[src/rtl/song_pkg.sv]
// Constants and state type shared by the song recorder and the player.
// Defines the song memory window, end-of-song marker, rest code and slot length.
package song_pkg;
    localparam int          CYCLES_PER_NOTE = 25000000;
    localparam int          START_ADDRESS   = 753;
    localparam int          MAX_ADDRESS     = 997;
    localparam logic [7:0]  END_SIGNAL      = 8'h7C;
    localparam logic [6:0]  REST_NOTE       = 7'h7F;
    localparam int          CNT_W           = 25;
    localparam int          ADDR_W          = 10;

    typedef enum logic [1:0] {
        IDLE,
        FETCH,
        PLAY
    } play_state_t;
endpackage

[src/rtl/play_song_slot_timer.sv]
// Note-slot counter: terminal count on the last slot cycle, prefetch strobe LATENCY cycles in.
// No backpressure; clear holds the count at zero, otherwise it wraps on terminal count.
module slot_timer #(
    parameter int CYCLES  = 25000000,
    parameter int LATENCY = 2
) (
    input  logic clk,
    input  logic rst_n,
    input  logic clear,
    output logic tc,
    output logic prefetch
);
    import song_pkg::*;

    logic [CNT_W-1:0] counter_q;
    logic [CNT_W-1:0] counter_d;

    assign tc       = (counter_q == CNT_W'(CYCLES - 1));
    assign prefetch = (counter_q == CNT_W'(LATENCY));

    always_comb begin
        counter_d = counter_q + 1'b1;
        if (clear || tc) begin
            counter_d = '0;
        end
    end

    always_ff @(posedge clk or negedge rst_n) begin
        if (!rst_n) begin
            counter_q <= '0;
        end else begin
            counter_q <= counter_d;
        end
    end
endmodule

[src/rtl/play_song.sv]
// Song player: reads bytes from BRAM and emits one note per slot; first note READ_LATENCY+1 cycles after start.
// No backpressure; the next byte is prefetched inside each slot so slots are exactly CYCLES_PER_NOTE long.
module play_song #(
    parameter int CYCLES_PER_NOTE = song_pkg::CYCLES_PER_NOTE,
    parameter int READ_LATENCY    = 2
) (
    input  logic       clk_100mhz,
    input  logic       rst_n,
    input  logic       start,
    input  logic       stop,
    input  logic [7:0] bram_data,
    output logic [9:0] bram_addr,
    output logic [6:0] note_out,
    output logic       note_valid,
    output logic       playing,
    output logic       done
);
    import song_pkg::*;

    localparam logic [ADDR_W-1:0] START_A = ADDR_W'(START_ADDRESS);
    localparam logic [ADDR_W-1:0] LAST_A  = ADDR_W'(MAX_ADDRESS - 1);

    play_state_t       state_q, state_d;
    logic [ADDR_W-1:0] addr_q, addr_d;
    logic [6:0]        note_q, note_d;
    logic              note_valid_q, note_valid_d;
    logic              playing_q, playing_d;
    logic              done_q, done_d;
    logic [2:0]        lat_cnt_q, lat_cnt_d;
    logic [7:0]        next_byte_q, next_byte_d;
    logic              last_q, last_d;
    logic              timer_clr, timer_tc, timer_pf;
    logic              emit;
    logic [7:0]        emit_byte;

    // Bytes with the top bit set are corrupt and play as silence.
    function automatic logic [6:0] decode(input logic [7:0] b);
        return b[7] ? REST_NOTE : b[6:0];
    endfunction

    slot_timer #(
        .CYCLES  (CYCLES_PER_NOTE),
        .LATENCY (READ_LATENCY)
    ) u_slot_timer (
        .clk      (clk_100mhz),
        .rst_n    (rst_n),
        .clear    (timer_clr),
        .tc       (timer_tc),
        .prefetch (timer_pf)
    );

    always_comb begin
        state_d      = state_q;
        addr_d       = addr_q;
        note_d       = note_q;
        note_valid_d = 1'b0;
        playing_d    = playing_q;
        done_d       = 1'b0;
        lat_cnt_d    = lat_cnt_q;
        next_byte_d  = next_byte_q;
        last_d       = last_q;
        timer_clr    = 1'b1;
        emit         = 1'b0;
        emit_byte    = 8'h00;

        if (stop && state_q != IDLE) begin
            state_d   = IDLE;
            note_d    = REST_NOTE;
            playing_d = 1'b0;
        end else begin
            case (state_q)
                IDLE: begin
                    if (start && !stop) begin
                        addr_d    = START_A;
                        lat_cnt_d = '0;
                        last_d    = 1'b0;
                        playing_d = 1'b1;
                        state_d   = FETCH;
                    end
                end
                FETCH: begin
                    if (lat_cnt_q == 3'(READ_LATENCY)) begin
                        if (bram_data == END_SIGNAL) begin
                            done_d    = 1'b1;
                            playing_d = 1'b0;
                            state_d   = IDLE;
                        end else begin
                            emit      = 1'b1;
                            emit_byte = bram_data;
                            state_d   = PLAY;
                        end
                    end else begin
                        lat_cnt_d = lat_cnt_q + 3'd1;
                    end
                end
                PLAY: begin
                    timer_clr = 1'b0;
                    if (timer_pf) begin
                        next_byte_d = bram_data;
                    end
                    if (timer_tc) begin
                        if (next_byte_q == END_SIGNAL || last_q) begin
                            note_d    = REST_NOTE;
                            done_d    = 1'b1;
                            playing_d = 1'b0;
                            state_d   = IDLE;
                        end else begin
                            emit      = 1'b1;
                            emit_byte = next_byte_q;
                        end
                    end
                end
                default: state_d = IDLE;
            endcase
        end

        // The last usable address is played but never stepped past.
        if (emit) begin
            note_d       = decode(emit_byte);
            note_valid_d = 1'b1;
            if (addr_q == LAST_A) begin
                last_d = 1'b1;
            end else begin
                addr_d = addr_q + 1'b1;
            end
        end
    end

    always_ff @(posedge clk_100mhz or negedge rst_n) begin
        if (!rst_n) begin
            state_q      <= IDLE;
            addr_q       <= START_A;
            note_q       <= REST_NOTE;
            note_valid_q <= 1'b0;
            playing_q    <= 1'b0;
            done_q       <= 1'b0;
            lat_cnt_q    <= '0;
            next_byte_q  <= '0;
            last_q       <= 1'b0;
        end else begin
            state_q      <= state_d;
            addr_q       <= addr_d;
            note_q       <= note_d;
            note_valid_q <= note_valid_d;
            playing_q    <= playing_d;
            done_q       <= done_d;
            lat_cnt_q    <= lat_cnt_d;
            next_byte_q  <= next_byte_d;
            last_q       <= last_d;
        end
    end

    assign bram_addr  = addr_q;
    assign note_out   = note_q;
    assign note_valid = note_valid_q;
    assign playing    = playing_q;
    assign done       = done_q;
endmodule

[config.mk]
export PLATFORM = asap7
export DESIGN_NAME = play_song
export DESIGN_NICKNAME = d
export VERILOG_FILES = /design/src/rtl/song_pkg.sv /design/src/rtl/play_song_slot_timer.sv /design/src/rtl/play_song.sv
export SDC_FILE = /design/constraint.sdc
export NUM_CORES = 1
export LEC_CHECK = 0
export BUFFER_PORTS_ARGS = -buffer_cell BUFx2_ASAP7_75t_R
export CORE_ASPECT_RATIO = 2
export CORE_MARGIN = 2.5
export CORE_UTILIZATION = 45
export CORNER = WC
export CTS_BUF_LIST = BUFx8_ASAP7_75t_R
export CTS_CLUSTER_DIAMETER = 15
export CTS_CLUSTER_SIZE = 12
export DETAILED_ROUTE_END_ITERATION = 7
export GPL_ROUTABILITY_DRIVEN = 0
export SETUP_SLACK_MARGIN = 5.0
export SLEW_MARGIN = 20
export SYNTH_ARGS = -nofsm -noshare
export SYNTH_HDL_FRONTEND = slang
export SYNTH_SLANG_ARGS = --single-unit
[constraint.sdc]
# times in ps, capacitances in fF
create_clock -name clk_100mhz -period 1530 [get_ports clk_100mhz]
set_input_delay 306 -clock clk_100mhz [delete_from_list [all_inputs] [get_ports clk_100mhz]]
set_output_delay 306 -clock clk_100mhz [all_outputs]
set_load 2 [all_outputs]
### Word-level counts from Yosys, hierarchy flattened

Cells that the tools add are included.

* register bits: 59
* bits of input ports: 12
* output and inout port bits: 20
* logic and storage cells: 101

* equal/unequal tests: 15
* add/subtract/negate cells: 3
* reduce and logical (&&, ||, !) cells: 17
* bitwise operators: 1
* multiplexer cells: 55

Operators by type and width (count)
* $mux 10: 5
* $mux 7: 6
* $mux 8: 5
* $add 25x1->25 const B: 1
* $eq 25x2->1 const B: 1
* $eq 25x25->1 const B: 1
* $mux 25: 1
* $mux 1: 24
* $eq 8x7->1 const B: 2
* $pmux 8 s2: 1
* $mux 2: 6
* $ne 3x3->1 const B: 4
* $add 10x1->10 const B: 1
* $eq 10x10->1 const B: 1
* $reduce_bool 3->1: 3
* $reduce_and 4->1: 2
* $mux 3: 2
* $pmux 2 s3: 1
* $pmux 3 s2: 1
* $reduce_and 3->1: 2
* $reduce_and 6->1: 1
* $ne 2x2->1 const B: 2
* $pmux 1 s2: 2
* $reduce_bool 2->1: 2
* 12 further kinds: 14

### Depth between registers and ports, before layout

Gate-level depths: netlist of the first run.

* word-level depth: 8
* depth in mapped cells: 9
* mapped depth without buffers: 7

### Modules after synthesis

From an unflattened synthesis of the first run, not the netlist that was laid out.

* cell total of the unflattened synthesis: 363
* area total of the unflattened synthesis: 50.680 um^2

By module, submodules not included
* play_song: cells an instance 223, area an instance 29.627 um^2, times used 1, seq. area each 12.889 um^2
* slot_timer: cells an instance 140, area an instance 21.054 um^2, times used 1, seq. area each 9.477 um^2

### Worst setup path after synthesis of the first run

No wires, ideal clock.

* path kind: input port to flip-flop
* from: in bram_data[3]
* to: reg addr_q[1] (netlist: bram_addr[1])
* library setup time: 33.3 ps
* arrival: 659.1 ps
* path buffers: 1
* slack: 837.7 ps
* required time: 1496.7 ps
* stages on the path: 8
* cells stage by stage: AND4x1 -> AND4x1 -> NOR2x1 -> OAI21x1 -> INVx2 -> NAND2x1 -> AO32x1 -> BUFx2

* longest elaborated chain between the ends: 6

Ends and longest elaborated chain
* start: declaration: line play_song.sv:11 `input logic [7:0] bram_data,`
* $eq 8x7->1: line play_song.sv:83 `if (bram_data == END_SIGNAL) begin`
* $mux 1: line play_song.sv:83
* $mux 1: line play_song.sv:82 `if (lat_cnt_q == 3'(READ_LATENCY)) begin`
* $pmux 1 s2: line play_song.sv:71 `case (state_q)`
* $mux 1: line play_song.sv:66 `if (stop && state_q != IDLE) begin`
* net emit: line play_song.sv:33 `logic emit;`
* $mux 10: line play_song.sv:118 `if (emit) begin`
* net addr_d[1]: line play_song.sv:24 `logic [ADDR_W-1:0] addr_q, addr_d;`
* end signal: assignment: line play_song.sv:142 `addr_q <= addr_d;`
* end: declaration: line play_song.sv:24

The timed path passes the listed nets, and every way through them passes these cells.
A chain may end at the register's enable or synchronous reset.

### Worst setup path after layout of the first run

* from: in bram_data[3]
* to: reg note_q[5] (netlist: note_out[5])

* longest elaborated chain between the ends: 7
* elaborated cells between the ends (all ways): 15
* those cells by class: 1 x eq/ne; 10 x mux; 4 x reduce/logical

Ends and longest elaborated chain
* $eq 8x7->1 *: line play_song.sv:83
* $mux 1 or $mux 8 (tied branches): line play_song.sv:83
* $mux 1 or $mux 8 (tied branches): line play_song.sv:82
* $pmux 1 s2 or $pmux 8 s2 (tied branches): line play_song.sv:71
* $mux 1 or $mux 8 (tied branches): line play_song.sv:66
* $reduce_bool 3->1 (no line) or $mux 7 (tied branches)
* $reduce_and 3->1 (no line) or $mux 7 (tied branches)
* end signal: assignment: line play_song.sv:143 `note_q <= note_d;`
* end: declaration: line play_song.sv:25 `logic [6:0] note_q, note_d;`

Mark *: on every way between the ends. The rest lies on a longest branch, timed or not.

==> results.py, run 1 <==
metrics = {
    "run_status": {
        "status": "finished clean",
    },
    "cells_and_area": {
        "diodes": 0,
        "final_nets": 434,
        "drive_above_1_share_pct": 24.1,
        "final_cell_mix": "DFFASRHQNx1, TIEHIx1, INVx1",
        "multi_input_area_um2": 22.9,
        "n_fill_cell": 625,
        "fin_util_pct": 55.3,
        "final-seq-area_um2": 22.4,
        "syn2layout_area_growth_pct": 19.8,
    },
    "clocking": {
        "cts_tree": "done",
        "htree_levels": 3,
        "cts_sinks": 59,
        "cts_made_buffers": 9,
        "postCtsResizedCells": 0,
        "clockBufferDepth": 2,
        "cts-root-buf": "BUFx8",
        "clock_latency_ps": 75,
        "cts_setup_buffers": 0,
        "cts.clk_slew.worst_paths_ps": 21,
        "holdBufCountCts": 0,
    },
    "critical_path": {
        "path_common_cell": "AND4x1",
        "path_buf_inv": 1,
        "timing.critical_path.slowest_stage_cell": "OAI21x1",
        "crit_required_ps": 1567,
        "crit_arrival_ps": 718,
        "crit_chain": "BUFx2 > AND4x1 > AND4x1 > NOR2x1 > OAI21x1 > NOR3x1 > AOI22x1",
        "slowest_delay_ps": 86,
        "path_max_fanout": 9,
        "cp-start-kind": "input port",
        "critPathCaptureType": "flop",
        "crit_family": "simple AND/OR/NAND/NOR gates",
        "critical_path_class": "in -> reg",
    },
    "grt": {
        "globalRouteTotalUtil_pct": 5.32,
        "grt_overflow": 0,
        "grt_pass1_wl_mm": 1.65,
        "grt_start_max_net_pins": 33,
        "grt_pass1_vias": 3200,
    },
    "drt": {
        "wl_m4_um": 55,
        "routedWlPerCell_um": 1.96,
        "drc_errors": 0,
        "m3WireLength_um": 607,
        "wl_mm": 1.05,
        "drt_iter0_drc": 90,
        "vias_per_cell": 6.38,
        "first_pass_iters": 4,
        "drtAntennaViolNets": 0,
        "vias": 3401,
        "drt-m2-wl_um": 338,
    },
    "synth": {
        "synth-seq-cells": 59,
        "syn_area_um2": 47.8,
        "syn_area_per_cell_um2": 0.144,
        "yosysTopAreaCell": "DFFASRHQNx1",
        "postSynthCellCount": 332,
        "ys_types": 33,
        "yosysSeqAreaShare_pct": 46.8,
        "ys_warn_count": 1,
        "synthTopCellsByArea": "DFFASRHQNx1, NAND2x1, AND3x1",
        "synth_top_area_share_pct": 46.8,
    },
    "sta": {
        "drv_slew": 0,
        "slew_headroom_pct": 34.7,
        "min_period_ps": 681,
        "clock.fmax_ghz": 1.47,
        "rsz0062_at_grt": "false",
        "hold_violations": 0,
        "tns_ps": 0,
        "fin_crit_sh_pct": 44.5,
        "setup_violations": 0,
        "tightestPinTransition_ps": 209,
        "skew_ps": 4.37,
    },
    "pwr": {
        "internal_power_uw": 61.6,
        "power.switching_uw": 33.6,
        "clockPowerShare_pct": 36.5,
        "leakagePower_uw": 0.572,
        "comb_power_share_pct": 27.2,
        "vdd_ir_drop_max_mv": 0.445,
        "seqPwrFrac_pct": 36.3,
        "sw_frac_of_total_pct": 35.1,
        "power_density_nw_per_um2": 1670,
    },
    "flow_run": {
        "maxCapViolCount": 0,
    },
    "floorplanning": {
        "fp.dieW_um": 12.3,
        "io_pins": 32,
        "fp-row-count": 53,
        "coreArea_um2": 104,
        "dieArea_um2": 241,
        "start_util_pct": 46.2,
        "dieHeight_um": 19.6,
    },
    "hold_path": {
        "hold_class": "reg -> reg",
    },
    "placement": {
        "hpwl_um": 813,
        "port_buffers": 31,
    },
}
-- through the flow --
| stage | worst slack, ps | hold slack (ps) | cell area, um^2 | power, uW | instances |
|---|---|---|---|---|---|
| global placement | 779 | 83.3 | 54.9 | 61.4 | 517 |
| finish | 849 | 84.0 | 57.2 | 95.8 | 533 |
| detailed placement | 775 | 84.0 | 54.9 | 61.7 | 517 |
| global route | 838 | 86.4 | 57.2 | 99.3 | 533 |
| floorplan | 838 | 80.2 | 50.3 | 55.2 | 390 |
| CTS | 854 | 84.0 | 57.2 | 96.4 | 533 |
-- worst register-to-register path: cells and delay by family (launching register included) --
kind / cells / stage delay (ps)
flops: 1 / 121
simple gates: 5 / 429
xor+xnor: 1 / 56
-- final cells by class --
type / count / area share (%)
clock buffers: 11 / 3.36
clock inverters: 5 / 0.764
inverters: 37 / 2.85
multi-input cells: 224 / 39.9
flip-flops and latches: 59 / 39.1
well taps: 106 / 5.40
tie cells: 59 / 4.51
repair buffers: 32 / 4.10
-- routing by layer --
layer | vias to the layer above | part of all wire (%) | track usage, %
M1 | 1284 | - | -
M4 | 33 | 5.3 | 1.38
M5 | 0 | 4.1 | 2.14
M7 | - | 0 | 0
M2 | 1943 | 32 | 9.71
M3 | 141 | 58 | 12.3
M6 | 0 | 0 | 0
-- worst paths after layout --
path	from	end	slack (ps)	cells after the start
setup / recovery	bram_data[3]	note_out[5]	849	7
hold / removal	note_out[0]	note_out[0]	84	1
setup reg to reg	u_slot_timer.counter_q[0]	u_slot_timer.counter_q[24]	897	6
hold reg to reg	note_out[0]	note_out[0]	84	1
max in group asynchronous	rst_n	bram_addr[0]	1045	2
min in group asynchronous	rst_n	next_byte_q[3]	253	1
-- logic make-up (layout without fill, tap and decap cells) --
kind of cell,count (synthesis),in the layout,synth area share [%]
and+or+nand+nor,159,159,31.3
AOI/OAI and AO/OA,59,59,14.5
DFF,59,59,46.8
buffers and inverters,48,85,5.28
xor gates and xnor gates,6,6,2.01
other,1,59,0.0915
-- state kept, by name (all words and copies together), names as in the netlist --
name / flops
next_byte_q: 8
done: 1
u_slot_timer.counter_q: 25
playing: 1
bram_addr: 10
lat_cnt_q: 3
last_q: 1
state_q: 2
note_out: 7
note_valid: 1
-- power by group through the flow --
| stage | registers (uW) | clock network (uW) | logic [uW] |
|---|---|---|---|
| after floorplan | 34.2 | 0 | 21.0 |
| after global placement | 35.4 | 0 | 26.0 |
| after detailed placement | 35.4 | 0 | 26.2 |
| after CTS | 34.9 | 35.2 | 26.3 |
| after global routing | 35.1 | 36.4 | 27.7 |
| final | 34.8 | 35.0 | 26.0 |
-- cell usage after synthesis, drive strengths merged --
cell and number:
XOR2 4, AND2 13, OR3 19, AOI21 8, NOR2 15, BUF 11
INV 37, TIEHI 1, NOR3 3, AOI22 8, OR2 14, AO22 2
AO221 2, AO32 3, AOI221 2, AND4 10, DFFASRHQN 59, OA21 16
AO21 9, OA211 3, XNOR2 2, OAI21 5, AND3 28, AND5 4
AOI211 1, OR5 8, OR4 10, NAND2 35
Power figures use the tool's default switching activity.
==> run 2: changes to the inputs <==
Settings changed: PLACE_DENSITY set to 0.67.
Clock period 1530 ps to 550 ps, I/O delays scaled along.
==> run 2 against run 1 <==
Against the previous run:
- global-route usage decreased by 0.080 points
- via count is 3.2% higher
- sequential power grew to 2.8 times the previous value
- largest cell class unchanged
- highest routed layer unchanged
==> results.py, run 2 (synthesis results as in run 1) <==
metrics = {
    "run_status": {
        "status": "finished clean",
    },
    "sta": {
        "slew_headroom_pct": 25.3,
        "min_period_ps": 529,
        "hold_violations": 0,
        "drv_slew": 0,
        "clock.fmax_ghz": 1.89,
        "fin_ws_ps": 20.8,
        "skew_ps": 3.68,
        "fin_crit_sh_pct": 96.2,
        "whs_ps": 68.7,
        "rsz0062_at_grt": "false",
        "tightestPinTransition_ps": 239,
        "setup_violations": 0,
    },
    "grt": {
        "grt_pass1_vias": 3436,
        "grt_pass1_wl_mm": 1.64,
        "globalRouteTotalUtil_pct": 5.24,
        "grt_overflow": 0,
        "grt.busiest_layer": "M3",
        "grt_start_max_net_pins": 44,
        "grt_util_m4_pct": 1.38,
        "m2_usage_pct": 8.77,
        "use_m3_pct": 12.8,
    },
    "critical_path": {
        "critPathCaptureType": "flop",
        "path_max_fanout": 6,
        "crit_required_ps": 593,
        "critical_path_class": "reg -> reg",
        "crit_chain": "OR5x1 > OR4x1 > OR4x1 > BUFx3 > OR3x1 > NAND2x1 > AND3x1",
        "timing.critical_path.slowest_stage_cell": "OR5x1",
        "crit_arrival_ps": 572,
        "cp-start-kind": "flop",
        "slowest_delay_ps": 99,
        "rr_worst_depth": 7,
        "path_common_cell": "OR4x1",
    },
    "drt": {
        "routedWlPerCell_um": 1.86,
        "m3WireLength_um": 614,
        "drt-m2-wl_um": 328,
        "drc_errors": 0,
        "vias": 3511,
        "drtAntennaViolNets": 0,
        "vias_per_cell": 6.31,
        "first_pass_iters": 3,
        "wl_m4_um": 53,
        "drt_iter0_drc": 121,
        "wl_mm": 1.04,
    },
    "pwr": {
        "power.switching_uw": 89.3,
        "vdd_ir_drop_max_mv": 1.96,
        "comb_power_share_pct": 28.7,
        "seqPwrFrac_pct": 36.0,
        "leakagePower_uw": 0.614,
        "finalPower_uw": 266,
        "clockPowerShare_pct": 35.3,
        "power_density_nw_per_um2": 4500,
        "sw_frac_of_total_pct": 33.6,
        "internal_power_uw": 176,
    },
    "cells_and_area": {
        "top_register": "u_slot_timer.counter_q",
        "final_cell_mix": "DFFASRHQNx1, TIEHIx1, BUFx2",
        "drive_above_1_share_pct": 28.2,
        "diodes": 0,
        "n_fill_cell": 560,
        "final_nets": 459,
        "largest_reg_flops": 25,
        "stdcell_count": 556,
        "syn2layout_area_growth_pct": 23.6,
        "design_area_um2": 59.1,
    },
    "clocking": {
        "htree_levels": 3,
        "clock_latency_ps": 75,
        "cts_sinks": 59,
        "cts.clk_slew.worst_paths_ps": 20,
        "clockBufferDepth": 2,
        "holdBufCountCts": 0,
        "cts_tree": "done",
        "cts_made_buffers": 9,
        "cts-root-buf": "BUFx8",
    },
    "floorplanning": {
        "dieArea_um2": 241,
        "dieHeight_um": 19.6,
        "fp-row-count": 53,
        "start_util_pct": 46.2,
        "fp.dieW_um": 12.3,
        "coreArea_um2": 104,
        "io_pins": 32,
    },
    "placement": {
        "port_buffers": 31,
        "dp_slack_ps": 19.6,
        "hpwl_um": 829,
        "place_area_um2": 56.7,
        "dp_cells": 542,
    },
    "flow_run": {
        "maxCapViolCount": 0,
    },
    "hold_path": {
        "hold_class": "in -> async",
    },
}
==> run 2: final timing paths <==
kind,startpoint,endpoint,slack [ps]
worst max register to register,u_slot_timer.counter_q[1],u_slot_timer.counter_q[18],21
worst min register to register,note_out[1],note_out[1],83
min in group clk_100mhz,bram_data[0],next_byte_q[0],72
worst min-delay path,rst_n,next_byte_q[3],69
worst max-delay path,u_slot_timer.counter_q[1],u_slot_timer.counter_q[18],21
max in group asynchronous,rst_n,u_slot_timer.counter_q[6],301
==> run 2: power by group through the flow <==
stage / sequential (uW) / combinational [uW] / clock (uW)
CTS: 95.8 / 76.6 / 94.5
global placement: 97.0 / 75.9 / 0
floorplan: 95.0 / 57.7 / 0
global route: 96.5 / 80.9 / 97.4
finish: 95.7 / 76.3 / 93.7
detailed placement: 97.3 / 76.3 / 0
==> run 2: timing repair <==
action	in CTS	in global routing
gates resized for setup	0	1
setup buffers	0	0
endpoints found under the setup margin	0	1
==> run 2: layer usage <==
layer  share of wire (%)  vias up
M1                     -     1332
M2                    32     1987
M3                    59      160
M4                   5.1       32
M5                   3.7        0
M6                     0        0
M7                     0        -
==> run 2: area by class of cell <==
class	count	area, um^2	share of cell area [%]
repair buffers	57	4.20	7.11
clock inverters	2	0.131	0.222
tie cells	59	2.58	4.37
multi-input cells	224	23.0	38.9
inverters	37	1.63	2.76
flip-flops and latches	59	22.4	37.8
clock buffers	12	2.10	3.55
well taps	106	3.09	5.23
==> run 2: critical path, delay by kind of cell (launching register included) <==
family,cells,cell delay [ps]
buffers and inverters,1,46
AND/OR/NAND/NOR,6,360
flip-flops,1,91
==> run 2: metrics by stage <==
stage	setup TNS (ps)	utilization (%)
floorplan	-62.5	-
global placement	0	54.8
detailed placement	0	54.8
CTS	0	56.9
global route	0	57.1
finish	0	57.1
